File: src/rtl/ring_monitor.sv
// One-hot rotating ring code monitor: checks legality and single-step rotation,
// decodes the hot-bit position, locks after a run of good steps and flags errors while locked.
module ring_monitor #(
   parameter int WIDTH    = 4,
   parameter int LOCK_CNT = 4,
   parameter int ERR_W    = 8,
   localparam int POS_W   = (WIDTH > 1) ? $clog2(WIDTH) : 1
) (
   input  logic             clk,
   input  logic             rst,
   input  logic [WIDTH-1:0] ring_in,
   input  logic             sample_en,
   input  logic             clr_err,
   output logic [POS_W-1:0] pos,
   output logic             pos_valid,
   output logic             locked,
   output logic             err,
   output logic [ERR_W-1:0] err_count
);

   localparam int GC_W = $clog2(LOCK_CNT + 1);

   typedef enum logic [1:0] {HUNT, TRACK, LOCKED} state_t;

   state_t            state_reg, state_next;
   logic [GC_W-1:0]   good_cnt_reg, good_cnt_next;
   logic [WIDTH-1:0]  prev_reg, prev_next;
   logic [POS_W-1:0]  pos_reg, pos_next;
   logic              pos_valid_reg, pos_valid_next;
   logic              locked_reg, locked_next;
   logic              err_reg, err_next;
   logic [ERR_W-1:0]  err_count_reg, err_count_next;

   logic [POS_W-1:0]  idx_terms [WIDTH];
   logic [POS_W-1:0]  hot_index;
   logic [WIDTH-1:0]  expected;
   logic              legal;
   logic              step_ok;

   // Each bit contributes its own index when hot; OR-ing is exact for one-hot words.
   generate
      for (genvar gi = 0; gi < WIDTH; gi++) begin : g_idx
         assign idx_terms[gi] = ring_in[gi] ? POS_W'(gi) : '0;
      end
   endgenerate

   always_comb begin
      hot_index = '0;
      for (int i = 0; i < WIDTH; i++) begin
         hot_index = hot_index | idx_terms[i];
      end
   end

   assign legal    = (ring_in != '0) && ((ring_in & (ring_in - WIDTH'(1))) == '0);
   assign expected = {prev_reg[WIDTH-2:0], prev_reg[WIDTH-1]};
   assign step_ok  = legal && (ring_in == expected);

   always_comb begin
      state_next     = state_reg;
      good_cnt_next  = good_cnt_reg;
      prev_next      = prev_reg;
      pos_next       = pos_reg;
      pos_valid_next = pos_valid_reg;
      locked_next    = locked_reg;
      err_next       = 1'b0;
      err_count_next = err_count_reg;

      if (sample_en) begin
         pos_valid_next = legal;
         pos_next       = legal ? hot_index : '0;
         if (legal) begin
            prev_next = ring_in;
         end

         case (state_reg)
            HUNT: begin
               if (legal) begin
                  state_next    = TRACK;
                  good_cnt_next = '0;
               end
            end
            TRACK: begin
               if (step_ok) begin
                  if (good_cnt_reg == GC_W'(LOCK_CNT - 1)) begin
                     state_next    = LOCKED;
                     locked_next   = 1'b1;
                     good_cnt_next = GC_W'(LOCK_CNT);
                  end else begin
                     good_cnt_next = good_cnt_reg + GC_W'(1);
                  end
               end else if (legal) begin
                  // A legal but unexpected word becomes the new reference.
                  good_cnt_next = '0;
               end else begin
                  state_next = HUNT;
               end
            end
            LOCKED: begin
               if (!step_ok) begin
                  err_next      = 1'b1;
                  locked_next   = 1'b0;
                  good_cnt_next = '0;
                  state_next    = legal ? TRACK : HUNT;
                  if (err_count_reg != '1) begin
                     err_count_next = err_count_reg + ERR_W'(1);
                  end
               end
            end
            default: state_next = HUNT;
         endcase
      end

      // Clearing takes priority over a same-edge increment.
      if (clr_err) begin
         err_count_next = '0;
      end
   end

   always_ff @(posedge clk or posedge rst) begin
      if (rst) begin
         state_reg     <= HUNT;
         good_cnt_reg  <= '0;
         prev_reg      <= '0;
         pos_reg       <= '0;
         pos_valid_reg <= 1'b0;
         locked_reg    <= 1'b0;
         err_reg       <= 1'b0;
         err_count_reg <= '0;
      end else begin
         state_reg     <= state_next;
         good_cnt_reg  <= good_cnt_next;
         prev_reg      <= prev_next;
         pos_reg       <= pos_next;
         pos_valid_reg <= pos_valid_next;
         locked_reg    <= locked_next;
         err_reg       <= err_next;
         err_count_reg <= err_count_next;
      end
   end

   assign pos       = pos_reg;
   assign pos_valid = pos_valid_reg;
   assign locked    = locked_reg;
   assign err       = err_reg;
   assign err_count = err_count_reg;

endmodule

File: config.mk
export PLATFORM = ihp-sg13g2
export DESIGN_NAME = ring_monitor
export DESIGN_NICKNAME = d
export VERILOG_FILES = /design/src/rtl/ring_monitor.sv
export SDC_FILE = /design/constraint.sdc
export NUM_CORES = 1
export LEC_CHECK = 0
export BUFFER_PORTS_ARGS = -buffer_cell sg13g2_buf_2
export CORE_MARGIN = 24
export CORE_UTILIZATION = 53
export DETAILED_ROUTE_END_ITERATION = 8
export GPL_ROUTABILITY_DRIVEN = 0
export PLACE_DENSITY = 0.75
export SYNTH_ARGS = -nofsm -noshare
export SYNTH_HDL_FRONTEND = slang
export SYNTH_SLANG_ARGS = --single-unit
File: constraint.sdc
create_clock -name clk -period 1.5 [get_ports clk]
set_input_delay 0.3 -clock clk [delete_from_list [all_inputs] [get_ports clk]]
set_output_delay 0.3 -clock clk [all_outputs]
set_load 0.01 [all_outputs]
File: ihp-sg13g2_excerpts/config.mk
# From ihp-sg13g2/config.mk (excerpt)
# A value set with ?= is a default, which the design's own settings replace.
export DONT_USE_CELLS += \
sg13g2_lgcp_1 \
sg13g2_sighold \
sg13g2_slgcp_1 \
sg13g2_dfrbp_2
export IO_PLACER_V ?= Metal2
export IO_PLACER_H ?= Metal3
export CORE_MARGIN ?= 17.5
export PLACE_DENSITY ?= 0.65
export MIN_ROUTING_LAYER    ?= Metal2
export MAX_ROUTING_LAYER    ?= Metal5
File: ihp-sg13g2_excerpts/tech.lef
# From ihp-sg13g2/lef/sg13g2_tech.lef (excerpt)
LAYER Metal2
  TYPE ROUTING ;
  DIRECTION VERTICAL ;
  PITCH 0.48 ;
  WIDTH 0.20 ;
END Metal2
LAYER Metal3
  TYPE ROUTING ;
  DIRECTION HORIZONTAL ;
  PITCH 0.42 ;
  WIDTH 0.20 ;
END Metal3
LAYER Metal4
  TYPE ROUTING ;
  DIRECTION VERTICAL ;
  PITCH 0.48 ;
  WIDTH 0.20 ;
END Metal4
LAYER Metal5
  TYPE ROUTING ;
  DIRECTION HORIZONTAL ;
  PITCH 0.42 ;
  WIDTH 0.20 ;
END Metal5
# From ihp-sg13g2/lef/sg13g2_stdcell.lef (excerpt)
SITE CoreSite
  CLASS CORE ;
  SIZE 0.48 BY 3.78 ;
END CoreSite
File: ihp-sg13g2_excerpts/setRC.tcl
# From ihp-sg13g2/setRC.tcl (excerpt)
# kohm/um and pF/um, for estimates until the routed wires are extracted.
set_layer_rc -layer Metal2 -resistance 2.53519E-03 -capacitance 1.69121E-04
set_layer_rc -layer Metal3 -resistance 1.54329E-03 -capacitance 1.82832E-04
set_layer_rc -layer Metal4 -resistance 6.31424E-04 -capacitance 1.66454E-04
set_layer_rc -layer Metal5 -resistance 6.84051E-04 -capacitance 8.57431E-05
set_wire_rc -signal -resistance 2.07259E-03 -capacitance 1.73072E-04
set_wire_rc -clock -resistance 2.48603E-03 -capacitance 1.44812E-04
File: ihp-sg13g2_excerpts/cells.lib
/* An excerpt, not the whole library; the values are those that the flow read. It holds, for a
   selection of cell families, the type with the most instances after synthesis (run 1). It also
   covers part of the worst setup path after layout (run 1). Delay tables are given for some arcs of
   that path, cut to the rows and columns near its slews and loads. Where several tables fit an
   arc's edges, the slowest sets its delay; tables that set no delay on this path are left out.
   Other cells, attributes and tables are omitted. */
/* ihp-sg13g2/lib/sg13g2_stdcell_typ_1p20V_25C.lib */
library (sg13g2_stdcell_typ_1p20V_25C) {
  delay_model : table_lookup;
  capacitive_load_unit (1,pf);
  leakage_power_unit : "1pW";
  time_unit : "1ns";
  voltage_unit : "1V";
  input_threshold_pct_fall : 50;
  input_threshold_pct_rise : 50;
  nom_temperature : 25;
  nom_voltage : 1.2;
  output_threshold_pct_fall : 50;
  output_threshold_pct_rise : 50;
  slew_lower_threshold_pct_fall : 20;
  slew_lower_threshold_pct_rise : 20;
  slew_upper_threshold_pct_fall : 80;
  slew_upper_threshold_pct_rise : 80;
  operating_conditions (sg13g2_stdcell_typ_1p20V_25C) {
    process : 1;
    temperature : 25;
    voltage : 1.2;
  }
  lu_table_template (TIMING_DELAY_7x7ds1) {
    variable_1 : input_net_transition;
    variable_2 : total_output_net_capacitance;
  }
  cell (sg13g2_a221oi_1) {
    area : 14.5152;
    pin (Y) {
      direction : "output";
      function : "!((A1*A2)+(B1*B2)+C1)";
      max_capacitance : 0.3;
      timing () {
        related_pin : "A2";
        timing_sense : negative_unate;
        timing_type : combinational;
        when : "(A1 * B1 * !B2 * !C1)";
        cell_rise (TIMING_DELAY_7x7ds1) {
          index_1 ("0.0966, 0.174");
          index_2 ("0.001, 0.0234");
          values ( \
            "0.148888, 0.349803", \
            "0.16945, 0.373222" \
          );
        }
      }
    }
    pin (A1) {
      direction : "input";
      capacitance : 0.00296655;
      rise_capacitance : 0.00294125;
      fall_capacitance : 0.00299185;
    }
    pin (A2) {
      direction : "input";
      capacitance : 0.00300247;
      rise_capacitance : 0.00305076;
      fall_capacitance : 0.00295419;
    }
    pin (B1) {
      direction : "input";
      capacitance : 0.00292453;
      rise_capacitance : 0.00291621;
      fall_capacitance : 0.00293285;
    }
    pin (B2) {
      direction : "input";
      capacitance : 0.00302059;
      rise_capacitance : 0.00308525;
      fall_capacitance : 0.00295594;
    }
    pin (C1) {
      direction : "input";
      capacitance : 0.0028559;
      rise_capacitance : 0.00293337;
      fall_capacitance : 0.00277843;
    }
  }
  cell (sg13g2_buf_2) {
    area : 9.072;
    pin (X) {
      direction : "output";
      function : "A";
      max_capacitance : 0.6;
      timing () {
        related_pin : "A";
        timing_sense : positive_unate;
        timing_type : combinational;
        cell_fall (TIMING_DELAY_7x7ds1) {
          index_1 ("0.0186, 0.0966");
          index_2 ("0.001, 0.0468, 0.078");
          values ( \
            "0.0610477, 0.122568, 0.157706", \
            "0.0973287, 0.160149, 0.195372" \
          );
        }
      }
    }
    pin (A) {
      direction : "input";
      capacitance : 0.00261926;
      rise_capacitance : 0.002663;
      fall_capacitance : 0.00257552;
    }
  }
  cell (sg13g2_dfrbpq_1) {
    area : 48.9888;
    cell_leakage_power : 510.516;
    pin (Q) {
      direction : "output";
      function : "IQ";
      max_capacitance : 0.3;
    }
    pin (CLK) {
      direction : "input";
      capacitance : 0.00276968;
      rise_capacitance : 0.00296935;
      fall_capacitance : 0.00253673;
    }
    pin (D) {
      direction : "input";
      capacitance : 0.00141962;
      rise_capacitance : 0.00140953;
      fall_capacitance : 0.00142972;
    }
    pin (RESET_B) {
      direction : "input";
      capacitance : 0.00508666;
      rise_capacitance : 0.00509659;
      fall_capacitance : 0.00507838;
    }
    ff (IQ,IQN) {
      clear : "RESET_B'";
      clocked_on : "CLK";
      next_state : "D";
    }
  }
  cell (sg13g2_inv_1) {
    area : 5.4432;
    cell_leakage_power : 63.0032;
    pin (Y) {
      direction : "output";
      function : "!(A)";
      max_capacitance : 0.3;
    }
    pin (A) {
      direction : "input";
      capacitance : 0.00286745;
      rise_capacitance : 0.0029192;
      fall_capacitance : 0.00281571;
    }
  }
  cell (sg13g2_nand4_1) {
    area : 10.8864;
    pin (Y) {
      direction : "output";
      function : "!(A*B*C*D)";
      max_capacitance : 0.3;
      timing () {
        related_pin : "C";
        timing_sense : negative_unate;
        timing_type : combinational;
        cell_fall (TIMING_DELAY_7x7ds1) {
          index_1 ("0.0966, 0.174, 0.3294");
          index_2 ("0.001, 0.0234");
          values ( \
            "0.10484, 0.287102", \
            "0.122763, 0.31317", \
            "0.149237, 0.359991" \
          );
        }
      }
    }
    pin (A) {
      direction : "input";
      capacitance : 0.00287103;
      rise_capacitance : 0.00290247;
      fall_capacitance : 0.00283958;
    }
    pin (B) {
      direction : "input";
      capacitance : 0.00301034;
      rise_capacitance : 0.00310698;
      fall_capacitance : 0.00291369;
    }
    pin (C) {
      direction : "input";
      capacitance : 0.00302907;
      rise_capacitance : 0.00313842;
      fall_capacitance : 0.00291972;
    }
    pin (D) {
      direction : "input";
      capacitance : 0.00299934;
      rise_capacitance : 0.00312127;
      fall_capacitance : 0.00287742;
    }
  }
  cell (sg13g2_nor2_1) {
    area : 7.2576;
    cell_leakage_power : 82.9235;
    pin (Y) {
      direction : "output";
      function : "!(A+B)";
      max_capacitance : 0.3;
    }
    pin (A) {
      direction : "input";
      capacitance : 0.00304068;
      rise_capacitance : 0.00301218;
      fall_capacitance : 0.00306918;
    }
    pin (B) {
      direction : "input";
      capacitance : 0.00291906;
      rise_capacitance : 0.00299277;
      fall_capacitance : 0.00284534;
    }
  }
  cell (sg13g2_nor2_2) {
    area : 10.8864;
    pin (Y) {
      direction : "output";
      function : "!(A+B)";
      max_capacitance : 0.3;
      timing () {
        related_pin : "A";
        timing_sense : negative_unate;
        timing_type : combinational;
        cell_rise (TIMING_DELAY_7x7ds1) {
          index_1 ("0.0966, 0.174");
          index_2 ("0.001, 0.0234");
          values ( \
            "0.0627281, 0.136898", \
            "0.0745904, 0.16073" \
          );
        }
      }
    }
    pin (A) {
      direction : "input";
      capacitance : 0.00580332;
      rise_capacitance : 0.0057576;
      fall_capacitance : 0.00584904;
    }
    pin (B) {
      direction : "input";
      capacitance : 0.00560432;
      rise_capacitance : 0.00575112;
      fall_capacitance : 0.00545751;
    }
  }
  cell (sg13g2_o21ai_1) {
    area : 9.072;
    cell_leakage_power : 126.64;
    pin (Y) {
      direction : "output";
      function : "!((A1+A2)*B1)";
      max_capacitance : 0.3;
    }
    pin (A1) {
      direction : "input";
      capacitance : 0.00337155;
      rise_capacitance : 0.00346418;
      fall_capacitance : 0.00327892;
    }
    pin (A2) {
      direction : "input";
      capacitance : 0.0033406;
      rise_capacitance : 0.00352754;
      fall_capacitance : 0.00315366;
    }
    pin (B1) {
      direction : "input";
      capacitance : 0.00320963;
      rise_capacitance : 0.00329962;
      fall_capacitance : 0.00311964;
    }
  }
  cell (sg13g2_xor2_1) {
    area : 14.5152;
    pin (X) {
      direction : "output";
      function : "(A^B)";
      max_capacitance : 0.3;
      timing () {
        related_pin : "A";
        timing_sense : positive_unate;
        timing_type : combinational;
        when : "!B";
        cell_fall (TIMING_DELAY_7x7ds1) {
          index_1 ("0.0186, 0.0966, 0.174");
          index_2 ("0.001, 0.0234");
          values ( \
            "0.0876569, 0.14919", \
            "0.116582, 0.179129", \
            "0.136023, 0.200303" \
          );
        }
      }
    }
    pin (A) {
      direction : "input";
      capacitance : 0.00574527;
      rise_capacitance : 0.00581365;
      fall_capacitance : 0.00567688;
    }
    pin (B) {
      direction : "input";
      capacitance : 0.00513561;
      rise_capacitance : 0.00521677;
      fall_capacitance : 0.00505445;
    }
  }
}
; ---- After elaboration in Yosys (flattened, before gate mapping)
; Cells that the tools add are included.
[totals]
input_bits = 8
elab_cells = 69
reg_bits = 22
output_inout_bits = 13
[classes]
n_reduce_logical = 15
n_eq_ne = 12
bitwise_logic = 3
mux = 28
add_sub_neg = 3
[op_table]
columns = operator, n
row1 = $mux W8, 5
row2 = $mux W2, 8
row3 = $mux W3, 4
row4 = $ne A2 B2 Y1 const B, 5
row5 = $reduce_and A5 Y1, 2
row6 = $pmux W3 S3, 1
row7 = $add A8 B1 Y8 const B, 1
row8 = $mux W1, 8
row9 = $ne A8 B8 Y1 const B, 1
row10 = $reduce_bool A2 Y1, 4
row11 = $ne A3 B3 Y1 const B, 2
row12 = $pmux W2 S3, 1
row13 = $and A4 B4 Y4, 1
row14 = $eq A4 B4 Y1, 1
row15 = $logic_not A4 Y1, 1
row16 = $reduce_and A4 Y1, 1
row17 = $reduce_bool A4 Y1, 1
row18 = $sub A4 B1 Y4 const B, 1
row19 = $add A3 B1 Y3 const B, 1
row20 = $eq A3 B2 Y1 const B, 1
row21 = $reduce_and A3 Y1, 1
row22 = $reduce_bool A3 Y1, 1
row23 = $eq A2 B1 Y1 const B, 1
row24 = $eq A2 B2 Y1 const B, 1
row25 = 6 further kinds, 7

; ---- Logic depth before layout (Yosys ltp)
; Gate-level depths: netlist (run 1).
[depth]
word_depth = 9
depth_mapped = 6
ltp_nobuf = 6

; ---- Worst setup path before layout (run 1)
; Ideal clock, no wire load.
[synth_path]
path_kind = input to register
from = input port ring_in[2]
to = register err_count_reg[6] (netlist: err_count[6])
t_arrival_ns = 1.174
slack_ns = 0.188
setup_time_ns = 0.139
cell_stages = 6
path_buffers = 0
cell_sequence = xor2_1 a22oi_1 a21oi_2 nor2_2 nand4_1 a221oi_1
[synth_via]
elab_chain_len = 7
word_cells_on_any_way = 9
[synth_rtl]
columns = item, line
row1 = from (decl), 11  ; input logic [WIDTH-1:0] ring_in,
row2 = $sub A4 B1 Y4, 54  ; assign legal = (ring_in != '0) && ((ring_in & (ring_in - WIDTH'(1))) == '0);
row3 = $and A4 B4 Y4, 54
row4 = $logic_not A4 Y1, 54
row5 = $logic_and A1 B1 Y1, 54
row6 = $logic_and A1 B1 Y1 *, 56  ; assign step_ok = legal && (ring_in == expected);
row7 = $ne A2 B2 Y1 (no source line) *, -
row8 = $reduce_and A4 Y1 (no source line) *, -
row9 = to (signal assigned), 137  ; err_count_reg <= err_count_next;
row10 = to (decl), 32  ; logic [ERR_W-1:0] err_count_reg, err_count_next;
; Mark *: on every way between the ends. The rest lies on a longest branch, timed or not.
; A chain may end at the register's enable or synchronous reset.

; ---- Worst setup path in the final report (run 1)
; Same ends and word-level chain as after synthesis.

; ---- Cells and area after synthesis (run 1), for the excerpt's cell types
[synth_cells_by_type]
columns = cell_type, n, area_um2
row1 = dfrbpq_1, 22, 1077.8
row2 = inv_1, 13, 70.8
row3 = o21ai_1, 9, 81.6
row4 = nor2_1, 9, 65.3
row5 = nand4_1, 6, 65.3
row6 = a221oi_1, 3, 43.5
row7 = xor2_1, 1, 14.5
row8 = nor2_2, 1, 10.9
row9 = other types (17), 55, 611.4
row10 = all cells, 119, 2041.1

; ---- Slew, load and delay along the final worst setup path (run 1)
; Extracted parasitics: loads include the wires, and delays are computed at the effective capacitance, not at the whole load.
[layout_path_start]
path_kind = input to register
port_arrival_ns = 0.3000
[layout_arcs]
columns = cell_type, pins, edges, wire_delay_in_ns, input_transition_ns, load_pF, cell_delay_ns, t_out_ns
row1 = buf_2, A to X, fall to fall, 0.0001, 0.0001, 0.0234, 0.0823, 0.3823
row2 = xor2_1, A to X, fall to fall, 0.0001, 0.0470, 0.0094, 0.1213, 0.5037
row3 = a22oi_1, A1 to Y, fall to rise, 0.0001, 0.0764, 0.0189, 0.1831, 0.6869
row4 = a21oi_2, A2 to Y, rise to fall, 0.0002, 0.1896, 0.0273, 0.1600, 0.8471
row5 = nor2_2, A to Y, fall to rise, 0.0002, 0.1116, 0.0219, 0.1363, 0.9836
row6 = nand4_1, C to Y, rise to fall, 0.0003, 0.1400, 0.0105, 0.1942, 1.1780
row7 = a221oi_1, A2 to Y, fall to rise, 0.0001, 0.1561, 0.0048, 0.1996, 1.3777
[layout_capture]
t_arrival_ns = 1.3777
required_time_ns = 1.5471
slack_ns = 0.1694

==> metrics.md, run 1 <==
| Metric | Value |
|---|---|
| Cell Pwr Density | 500 mW/mm^2 |
| Final ANT Viol Nets | 0 |
| Drt pass-1 iters | 6 |
| Final WL | 3.60 mm |
| Unrepaired setup endpoints after global routing | false |
| Worst-Skew Late Latency | ~210 ps |
| DP Wirelength | 2.76 mm |
| Final Total Pwr | 1160 uW |
| Post-layout net count | 160 |
| Fin. Hold Viols | 0 |
| Syn Inst Count | 119 |
| Min Tclk post-route | 1330 ps |
| HP Start | sample_en |
| # Taps | 0 |
| Final max-slew violation count | 0 |
| Post-Syn Area per Cell | 17.2 um^2 |
| Synth Cell Area | 0.00204 mm^2 |
| Lkg Pwr | 0.0822 uW |
| Max-fanout violation count | 0 |
| Final core utilization | 0.661 |
| Fmax | 752 MHz |
| R2R Setup Slk | approximately 250 ps |
| CORE AREA | 0.00351 mm^2 |
| Post-CTS sizing | 0 |
| Vias | between 900 and 1k |
| Pre-CTS worst setup slack | -2.31 ps |
| Largest cells by area after synthesis | dfrbpq_1 (53%), xnor2_1 (5.7%), o21ai_1 (4.0%) |
| Setup crit start kind | primary input |
| Count leader, synth | dfrbpq_1 |
| R2R depth | 5 |
| Area grow syn2layout | 13.8% |
| Layout Skew | approximately 16 ps |
| Worst-path fanout max | 6 |
| Hold Crit Depth | 2 |
| FF-to-FF End | err_count[6] |
| Yosys reg bits | 22 |
| Crit Path Class | primary input to register |
| Share of cells above drive strength 1 | 0.178 |
| Clock slew at reported path FFs | roughly 80 ps |
| Starting density of the core | 0.581 |
| Die Wd | 110 um |
| Vias per cell | 6.29 |
| GR Overflow Total | 0 |
| Worst path bufs/invs | 1 |
| Slowest stage delay, CP | ~200 ps |
| Syn Nets | 127 |
| # diodes | 0 |
| DRC errors left | 0 |
| Hold crit path type | primary input to register |
| CTS buffer count | 5 |
| Sequential cell area fraction in the yosys report | 0.528 |
| CP endpoint kind | register |
| Max reg flops | 8 |
| Actual slew at the worst max-slew pin | 276 ps |
| Synth area leader | dfrbpq_1 |
| WL/cell | 23.7 um |
| TritonCTS clock tree | done |
| CP delay by family, top | compound AO/OA/AOI/OAI gates |
| Worst hold margin | 283 ps |
| Global-route wire length before repair | 5.64 mm |
| Root Driver | buf_2 |
| Yosys cell types | 25 |
| Worst EP required | about 1600 ps |
| Longest Clk Path Bufs | 2 |
| Total die area | approximately 0.012 mm^2 |
| Fill count | 186 |
| Slew margin rel. | 0.890 |
| Setup Viol. Count Final | 0 |
| Post-synth top area share | 0.528 |
| DP Area | ~0.0023 mm^2 |
| Die H | around 110 um |
| Boundary pin count | 21 |
| Crit share post-route | 0.887 |
| R2r startpoint | state_reg[0] |
| Htree depth | 2 |
| Final non-filler cell area | about 0.0023 mm^2 |
| Initial antenna violation count | 0 |
| Largest net degree at the start of global routing | 9 |
| Cell row count | 15 |
| Critical path arrival | 1380 ps |
| Cells along the critical path | buf_2 -> xor2_1 -> a22oi_1 -> a21oi_2 -> nor2_2 -> nand4_1 -> a221oi_1 |
| # Post-CTS Setup Buffers | 0 |
| IO buf count | 20 |
| Vias in the first global route | 943 |
| Total clock sinks | 22 |
| WHS Endpoint | pos[1] |
| Yosys warns | 1 |
| Max cap viols | 0 |
| Top cells by count, synth | dfrbpq_1 (22), inv_1 (13), nor2_1 (9), o21ai_1 (9) |
| Initial DRC Count | 85 |
| Final Worst Setup Slack | 169 ps |
| Status | complete, no violations |
| # hold bufs at CTS | 0 |
| Commonest register cell after synthesis | dfrbpq_1 |
| GRT Total Usage | 0.0431 |
| Slowest-stage cell, CP | a221oi_1 |
| Max VDD drop | 3480 uV |
layer usage:
metal   global-route usage  part of all wire  vias to the layer above  wire length [um]
Metal1                   -                 -                      500                 -
Metal2               0.113              0.57                      441              2040
Metal5                   0                 0                        -                 0
Metal4                   0             0.016                        0                56
Metal3              0.0648              0.42                       15              1510
cells by family (layout without fill, tap and decap cells):
group           after synthesis  after routing  share of synthesized area
xor+xnor                      9              9                     0.0640
buf+inv                      14             47                     0.0382
simple gates                 45             45                      0.204
compound gates               25             25                      0.131
mux                           4              4                     0.0356
flops                        22             22                      0.528
layout by cell type (no fill, tap or decap), drive strengths merged, types with 2 or more instances in the layout:
master   n
nor2    10
a21o     4
inv     15
and4     2
a221oi   3
mux2     4
nand3    5
nand2b   3
buf     32
xnor2    8
a22oi    2
nor3     8
and2     2
dfrbpq  22
o21ai    9
nand4    6
nand2    5
a21oi    7
area by class of cell:
type                       instances  area (um^2)  share of cell area
multi-input combinational         83          885               0.381
clock buffer                       5         45.4              0.0195
sequential                        22         1080               0.464
timing repair buffer              27          232               0.100
inverter                          13         70.8              0.0305
clock inverter                     2         10.9             0.00469
power by group:
group / internal, uW / switching (uW)
Combinational: 52.4 / 55.7
Sequential: 837 / 18.9
Clock: 70.7 / 125
through the flow:
stage | cells | setup TNS, ps
2_1_floorplan | 119 | 0
3_3_place_gp | 145 | 0
3_5_place_dp | 145 | -2.31
4_1_cts | 152 | 0
5_1_grt | 152 | 0
6_report | 152 | 0
how the worst max path moves through the flow:
stage / startpoint / end / cells past startpoint
6_report: ring_in[2] / err_count[6] / 7
5_1_grt: ring_in[2] / err_count[6] / 7
4_1_cts: ring_in[2] / err_count[6] / 7
3_5_place_dp: ring_in[2] / err_count[6] / 7
3_3_place_gp: ring_in[2] / err_count[6] / 7
2_1_floorplan: ring_in[2] / err_count[6] / 6
Note: power is estimated with default switching activity, not from simulation.
==> run 2, diff against run 1 <==
==> config.mk (replaced) <==
export PLATFORM = ihp-sg13g2
export DESIGN_NAME = ring_monitor
export DESIGN_NICKNAME = d
export VERILOG_FILES = /design/src/rtl/ring_monitor.sv
export SDC_FILE = /design/constraint.sdc
export NUM_CORES = 1
export LEC_CHECK = 0
export ABC_AREA = 1
export BUFFER_PORTS_ARGS = -buffer_cell sg13g2_buf_2
export CORE_AREA = 24 24 87 90
export CTS_CLUSTER_SIZE = 5
export DETAILED_ROUTE_END_ITERATION = 8
export DIE_AREA = 0 0 111 114
export GPL_ROUTABILITY_DRIVEN = 0
export PLACE_DENSITY = 0.73
export SYNTH_ARGS = -nofsm -noshare
export SYNTH_HDL_FRONTEND = slang
export SYNTH_SLANG_ARGS = --single-unit
==> run 2 against run 1 <==
Global-route usage fell by 0.094 points. Clock power fell by 4%. Clock skew decreased by 12 ps. Largest cell class unchanged. Critical path depth rose by 2. Critical endpoint is now err_count[2]. Worst hold slack worse by 9.8 ps.
==> metrics.md, run 2 <==
| Metric | Value |
|---|---|
| # diodes | 0 |
| WL/cell | around 21 um |
| Commonest non-fill, non-tap cells in the layout | nand2_1 (29), buf_2 (25), dfrbpq_1 (22) |
| Syn Nets | 141 |
| Max cap viols | 0 |
| Vias | about 940 |
| CORE AREA | 0.00380 mm^2 |
| Longest Clk Path Bufs | 2 |
| TritonCTS clock tree | done |
| Slowest-stage cell, CP | dfrbpq_1 |
| Layout Cells excl Fill | 162 |
| Syn Inst Count | 133 |
| Worst-path fanout max | 7 |
| Layout Skew | 4.09 ps |
| Vias per cell | 5.78 |
| DP Area | 0.00222 mm^2 |
| DRC errors left | 0 |
| WL Metal2 | 1.83 mm |
| Max VDD drop | roughly 7500 uV |
| Post-CTS sizing | 0 |
| Mux cell area share after synthesis | 0.0188 |
| Sequential cell area fraction in the yosys report | 0.531 |
| Yosys reg bits | 22 |
| Clock share of power | 0.154 |
| Largest net degree at the start of global routing | 9 |
| Crit share post-route | 0.825 |
| Flop pwr share | 0.729 |
| Combinational power share | 0.117 |
| Clock slew at reported path FFs | 60 ps |
| Final WL | 3.40 mm |
| Max-fanout violation count | 0 |
| Crit Path Class | register to register |
| Commonest non-fill, non-tap cell in the layout | nand2_1 |
| Post-layout net count | 170 |
| Unrepaired setup endpoints after global routing | false |
| GR Overflow Total | 0 |
| Area grow syn2layout | 12.4% |
| Hold crit path type | primary input to register |
| Routed length on Metal3 | 1.48 mm |
| Lkg Pwr | between 0.1 and 0.15 uW |
| Setup Viol. Count Final | 0 |
| Synth area leader | dfrbpq_1 |
| Fmax | 808 MHz |
| Final Total Pwr | 1230 uW |
| Final ANT Viol Nets | 0 |
| Post-synthesis xor/xnor area fraction | 0.0358 |
| Setup crit start kind | register |
| Metal4 WL | 85 um |
| NetSw | 230 uW |
| Htree depth | 2 |
| Sw Share | 0.187 |
| Min Tclk post-route | 1240 ps |
| Pre-CTS worst setup slack | around 150 ps |
| Compound-Gate Fraction of Synth Area | 0.0769 |
| CP endpoint kind | register |
| IO buf count | 20 |
| Post-Syn Area per Cell | 15.3 um^2 |
| Top cells by count, synth | nand2_1 (29), dfrbpq_1 (22), nor2_1 (16) |
| Slowest stage delay, CP | 230 ps |
| Actual slew at the worst max-slew pin | roughly 230 ps |
| Die H | 114 um |
| Critical path arrival | 1290 ps |
| Cell row count | 16 |
| R2r startpoint | err_count[0] |
| Drt pass-1 iters | 4 |
| Slew margin rel. | 0.907 |
| Starting density of the core | 0.533 |
| DP Wirelength | 2.75 mm |
| Worst EP required | around 1600 ps |
| Cells along the critical path | nand2_2 -> nor2b_1 -> and2_1 -> nand2_1 -> nor2_2 -> nand2_1 -> nand2_2 -> nor2b_2 -> nor3_1 |
| Final non-filler cell area | 0.00228 mm^2 |
| Yosys cell types | 19 |
| Commonest register cell after synthesis | dfrbpq_1 |
| Boundary pin count | 21 |
| Largest family of logic cells by synthesized area | simple AND/OR/NAND/NOR gates |
| # hold bufs at CTS | 0 |
| Worst-Skew Late Latency | 190 ps |
| Status | complete, no violations |
| Post-synth top area share | 0.531 |
| Total die area | 0.0127 mm^2 |
| Fin. Hold Viols | 0 |
| Total clock sinks | 22 |
| Max reg flops | 8 |
| Internal | 1000 uW |
| Die Wd | 111 um |
| Worst setup path startpoint | err_count[0] |
| Yosys warns | 1 |
| Fin Setup TNS | 0 ps |
| Final max-slew violation count | 0 |
| GRT Total Usage | 0.0422 |
| CTS buffer count | 5 |
| # Post-CTS Setup Buffers | 0 |
| Count leader, synth | nand2_1 |
| Largest cells by area after synthesis | dfrbpq_1 (53%), nand2_1 (10%), nor2_1 (5.7%) |
| Cell count after placement | roughly 160 |
| Simple-Gate Fraction of Synth Area | 0.300 |
| Vias in the first global route | 952 |
| Final Worst Setup Slack | about 260 ps |
| HP Start | clr_err |
| Share of cells above drive strength 1 | 0.222 |
| Cell Pwr Density | around 540 mW/mm^2 |
| # Taps | 0 |
| Global-route wire length before repair | 5.72 mm |
| Synth Cell Area | 0.00203 mm^2 |
| Initial DRC Count | 73 |
| Initial antenna violation count | 0 |
| Root Driver | buf_2 |
-- run 2: area by class of cell --
class	count	area [um^2]
fill	218	1520
inverter	14	76.2
sequential	22	1080
clock buffer	5	45.4
multi-input combinational	97	875
timing repair buffer	22	196
clock inverter	2	10.9
-- run 2: worst paths after layout --
kind / slack [ps] / cells past startpoint / endpoint
worst min-delay path: 270 / 2 / err_count[7]
min in group asynchronous: 450 / 2 / err_count[1]
worst max register to register: 260 / 9 / err_count[2]
worst min register to register: 300 / 2 / good_cnt_reg[2]
max in group asynchronous: 740 / 3 / good_cnt_reg[0]
worst max-delay path: 260 / 9 / err_count[2]
-- run 2: worst max-delay path: cells and delay by family (launching register included) --
family        cells  cell delay (ps)
flops             1              230
simple gates      9              880
-- run 2: power by group through the flow --
stage / Sequential [uW] / Clock [uW] / Combinational, uW
final: 898 / 189 / 145
after global routing: 902 / 224 / 167
after CTS: 898 / 199 / 145
after detailed placement: 913 / 0 / 144
after global placement: 910 / 0 / 139
after floorplan: 905 / 0 / 103
-- run 2: through the flow --
stage,hold WS [ps],util
after floorplan,266,-
after global placement,284,0.585
after detailed placement,285,0.585
after CTS,257,0.600
after global routing,253,0.600
final,273,0.600
-- run 2: cell families (layout without fill, tap and decap cells) --
family / Yosys count / in the layout
AND/OR/NAND/NOR: 74 / 74
multiplexers: 2 / 2
flip-flops: 22 / 22
AO/OA/AOI/OAI: 16 / 16
XOR/XNOR: 5 / 5
buffers and inverters: 14 / 43
-- run 2: metal layers --
layer / GRT usage / vias to the layer above / part of all wire
Metal4: 0 / 0 / 0.025
Metal2: 0.111 / 422 / 0.54
Metal3: 0.0639 / 19 / 0.44
Metal1: - / 495 / -
Metal5: 0 / - / 0
==> run 3, diff against run 2 <==
==> constraint.sdc (replaced) <==
create_clock -name clk -period 1.29 [get_ports clk]
set_input_delay 0.258 -clock clk [delete_from_list [all_inputs] [get_ports clk]]
set_output_delay 0.258 -clock clk [all_outputs]
set_load 0.01 [all_outputs]
==> run 3 against run 2 <==
Critical path depth down 1. Clock power up 22%. Worst setup slack lost 110 ps. Cell area is 1.0% higher. Sequential power up 16%. Global-route usage shrank 0.090 points. Clock skew increased by 4.6 ps. Via count fell by 0.85%. Maximum frequency rose by 9.2%. Sequential share of layout area fell by 0.48 points. Non-clock buffer count is 3 higher. Flip-flop and latch count unchanged.
==> metrics.md, run 3 (same netlist as run 2, synthesis figures left out) <==
| Metric | Value |
|---|---|
| Status | complete, no violations |
| Final Total Pwr | 1440 uW |
| Final max-slew violation count | 0 |
| # hold bufs at CTS | 0 |
| Max-fanout violation count | 0 |
| Final WL | 3.33 mm |
| GR Overflow Total | 0 |
| # diodes | 0 |
| Initial DRC Count | 68 |
| Internal | 1160 uW |
| Largest net degree at the start of global routing | 9 |
| Final non-filler cell area | 0.00230 mm^2 |
| Setup Viol. Count Final | 0 |
| Htree depth | 2 |
| Layout Skew | 8.74 ps |
| Combinational power share | 0.115 |
| Fmax | 882 MHz |
| Lkg Pwr | between 0.1 and 0.15 uW |
| Final core utilization | 0.606 |
| Area grow syn2layout | 13.6% |
| GRT Total Usage | 0.0412 |
| Root Driver | buf_2 |
| Starting density of the core | 0.533 |
| Pre-CTS worst setup slack | 14.1 ps |
| Fill count | 215 |
| Boundary pin count | 21 |
| Slowest-stage cell, CP | dfrbpq_1 |
| Min Tclk post-route | 1130 ps |
| Total clock sinks | 22 |
| Post-layout net count | 173 |
| Crit share post-route | 0.879 |
| Crit-path most repeated cell | nand2_1 |
| # Taps | 0 |
| Clock share of power | 0.160 |
| Sw Share | 0.190 |
| DRC errors left | 0 |
| # Post-CTS Setup Buffers | 0 |
| Flop pwr share | 0.725 |
| Post-CTS sizing | 0 |
| Max reg flops | 8 |
| CTS buffer count | 5 |
| Unrepaired setup endpoints after global routing | false |
| Slew margin rel. | 0.912 |
| Worst-path fanout max | 4 |
| Final Worst Setup Slack | around 160 ps |
| Commonest non-fill, non-tap cells in the layout | nand2_1 (29), buf_2 (26), dfrbpq_1 (22) |
| Die H | 114 um |
| IO buf count | 20 |
| TritonCTS clock tree | done |
| Worst-Skew Late Latency | approximately 200 ps |
| Max cap viols | 0 |
| Worst EP required | 1370 ps |
| Setup crit start kind | register |
| Vias per cell | 5.62 |
| CP endpoint kind | register |
| Longest Clk Path Bufs | 2 |
| Final ANT Viol Nets | 0 |
| Initial antenna violation count | 0 |
| NetSw | 274 uW |
| Actual slew at the worst max-slew pin | 221 ps |
| DP Area | around 0.0022 mm^2 |
| Clock slew at reported path FFs | approximately 70 ps |
| Cells along the critical path | xnor2_1 -> nand2_1 -> nor2_1 -> nand2_1 -> nor2_1 -> nand2_1 -> o21ai_1 -> and2_1 |
| CORE AREA | 0.00380 mm^2 |
| Global-route wire length before repair | 5.69 mm |
| Cell Pwr Density | 624 mW/mm^2 |
| Drt pass-1 iters | 4 |
| Slowest stage delay, CP | roughly 220 ps |
| Vias in the first global route | just under 1k |
| WL/cell | 20.2 um |
| Fin Setup TNS | 0 ps |
| DP Wirelength | approximately 2.7 mm |
| Total die area | 0.0127 mm^2 |
| Vias | about 930 |
| Die Wd | roughly 110 um |
| Max VDD drop | ~3900 uV |
| Cell row count | 16 |
| Commonest non-fill, non-tap cell in the layout | nand2_1 |
| Crit Path Class | register to register |
| Share of cells above drive strength 1 | 0.224 |
| Fin. Hold Viols | 0 |
| Hold crit path type | primary input to register |
| Critical path arrival | 1220 ps |
run 3: path summary, 6_finish.rpt:
kind / startpoint / endpoint / depth (start not counted) / slack, ps
worst min register to register: good_cnt_reg[2] / good_cnt_reg[2] / 2 / 300
max in group asynchronous: rst / pos[1] / 3 / 690
worst max-delay path: prev_reg[0] / good_cnt_reg[1] / 8 / 160
min in group asynchronous: rst / pos_valid / 2 / 360
worst max register to register: prev_reg[0] / good_cnt_reg[1] / 8 / 160
worst min-delay path: clr_err / err_count[7] / 2 / 240
run 3: cell type report:
cell class                 instances  area, um^2  share of cell area
sequential                        22        1080               0.468
multi-input combinational         97         875               0.380
timing repair buffer              25         220              0.0953
inverter                          14        76.2              0.0331
clock buffer                       5        45.4              0.0197
clock inverter                     2        10.9             0.00472
run 3: routing by layer:
metal | global-route usage | part of all wire | wire [um]
Metal5 | 0 | 0 | 0
Metal4 | 0 | 0.022 | 72
Metal3 | 0.0637 | 0.44 | 1460
Metal2 | 0.107 | 0.54 | 1800
run 3: power groups by stage:
stage               clock [uW]  combinational (uW)  sequential, uW
floorplan                    0                 120            1050
finish                     230                 166            1040
detailed placement           0                 167            1060
global route               267                 191            1050
CTS                        237                 167            1040
global placement             0                 163            1060
run 3: critical path: cells and delay by family (launching register included):
| kind | cells | cell delay, ps |
|---|---|---|
| compound gates | 1 | 90 |
| flops | 1 | 220 |
| simple gates | 6 | 610 |
| xor+xnor | 1 | 100 |
run 3: stage by stage:
stage                     hold WS [ps]  cells
after floorplan                    266    133
after global placement             282    158
after detailed placement           284    158
after CTS                          229    165
after global routing               222    165
final                              235    165
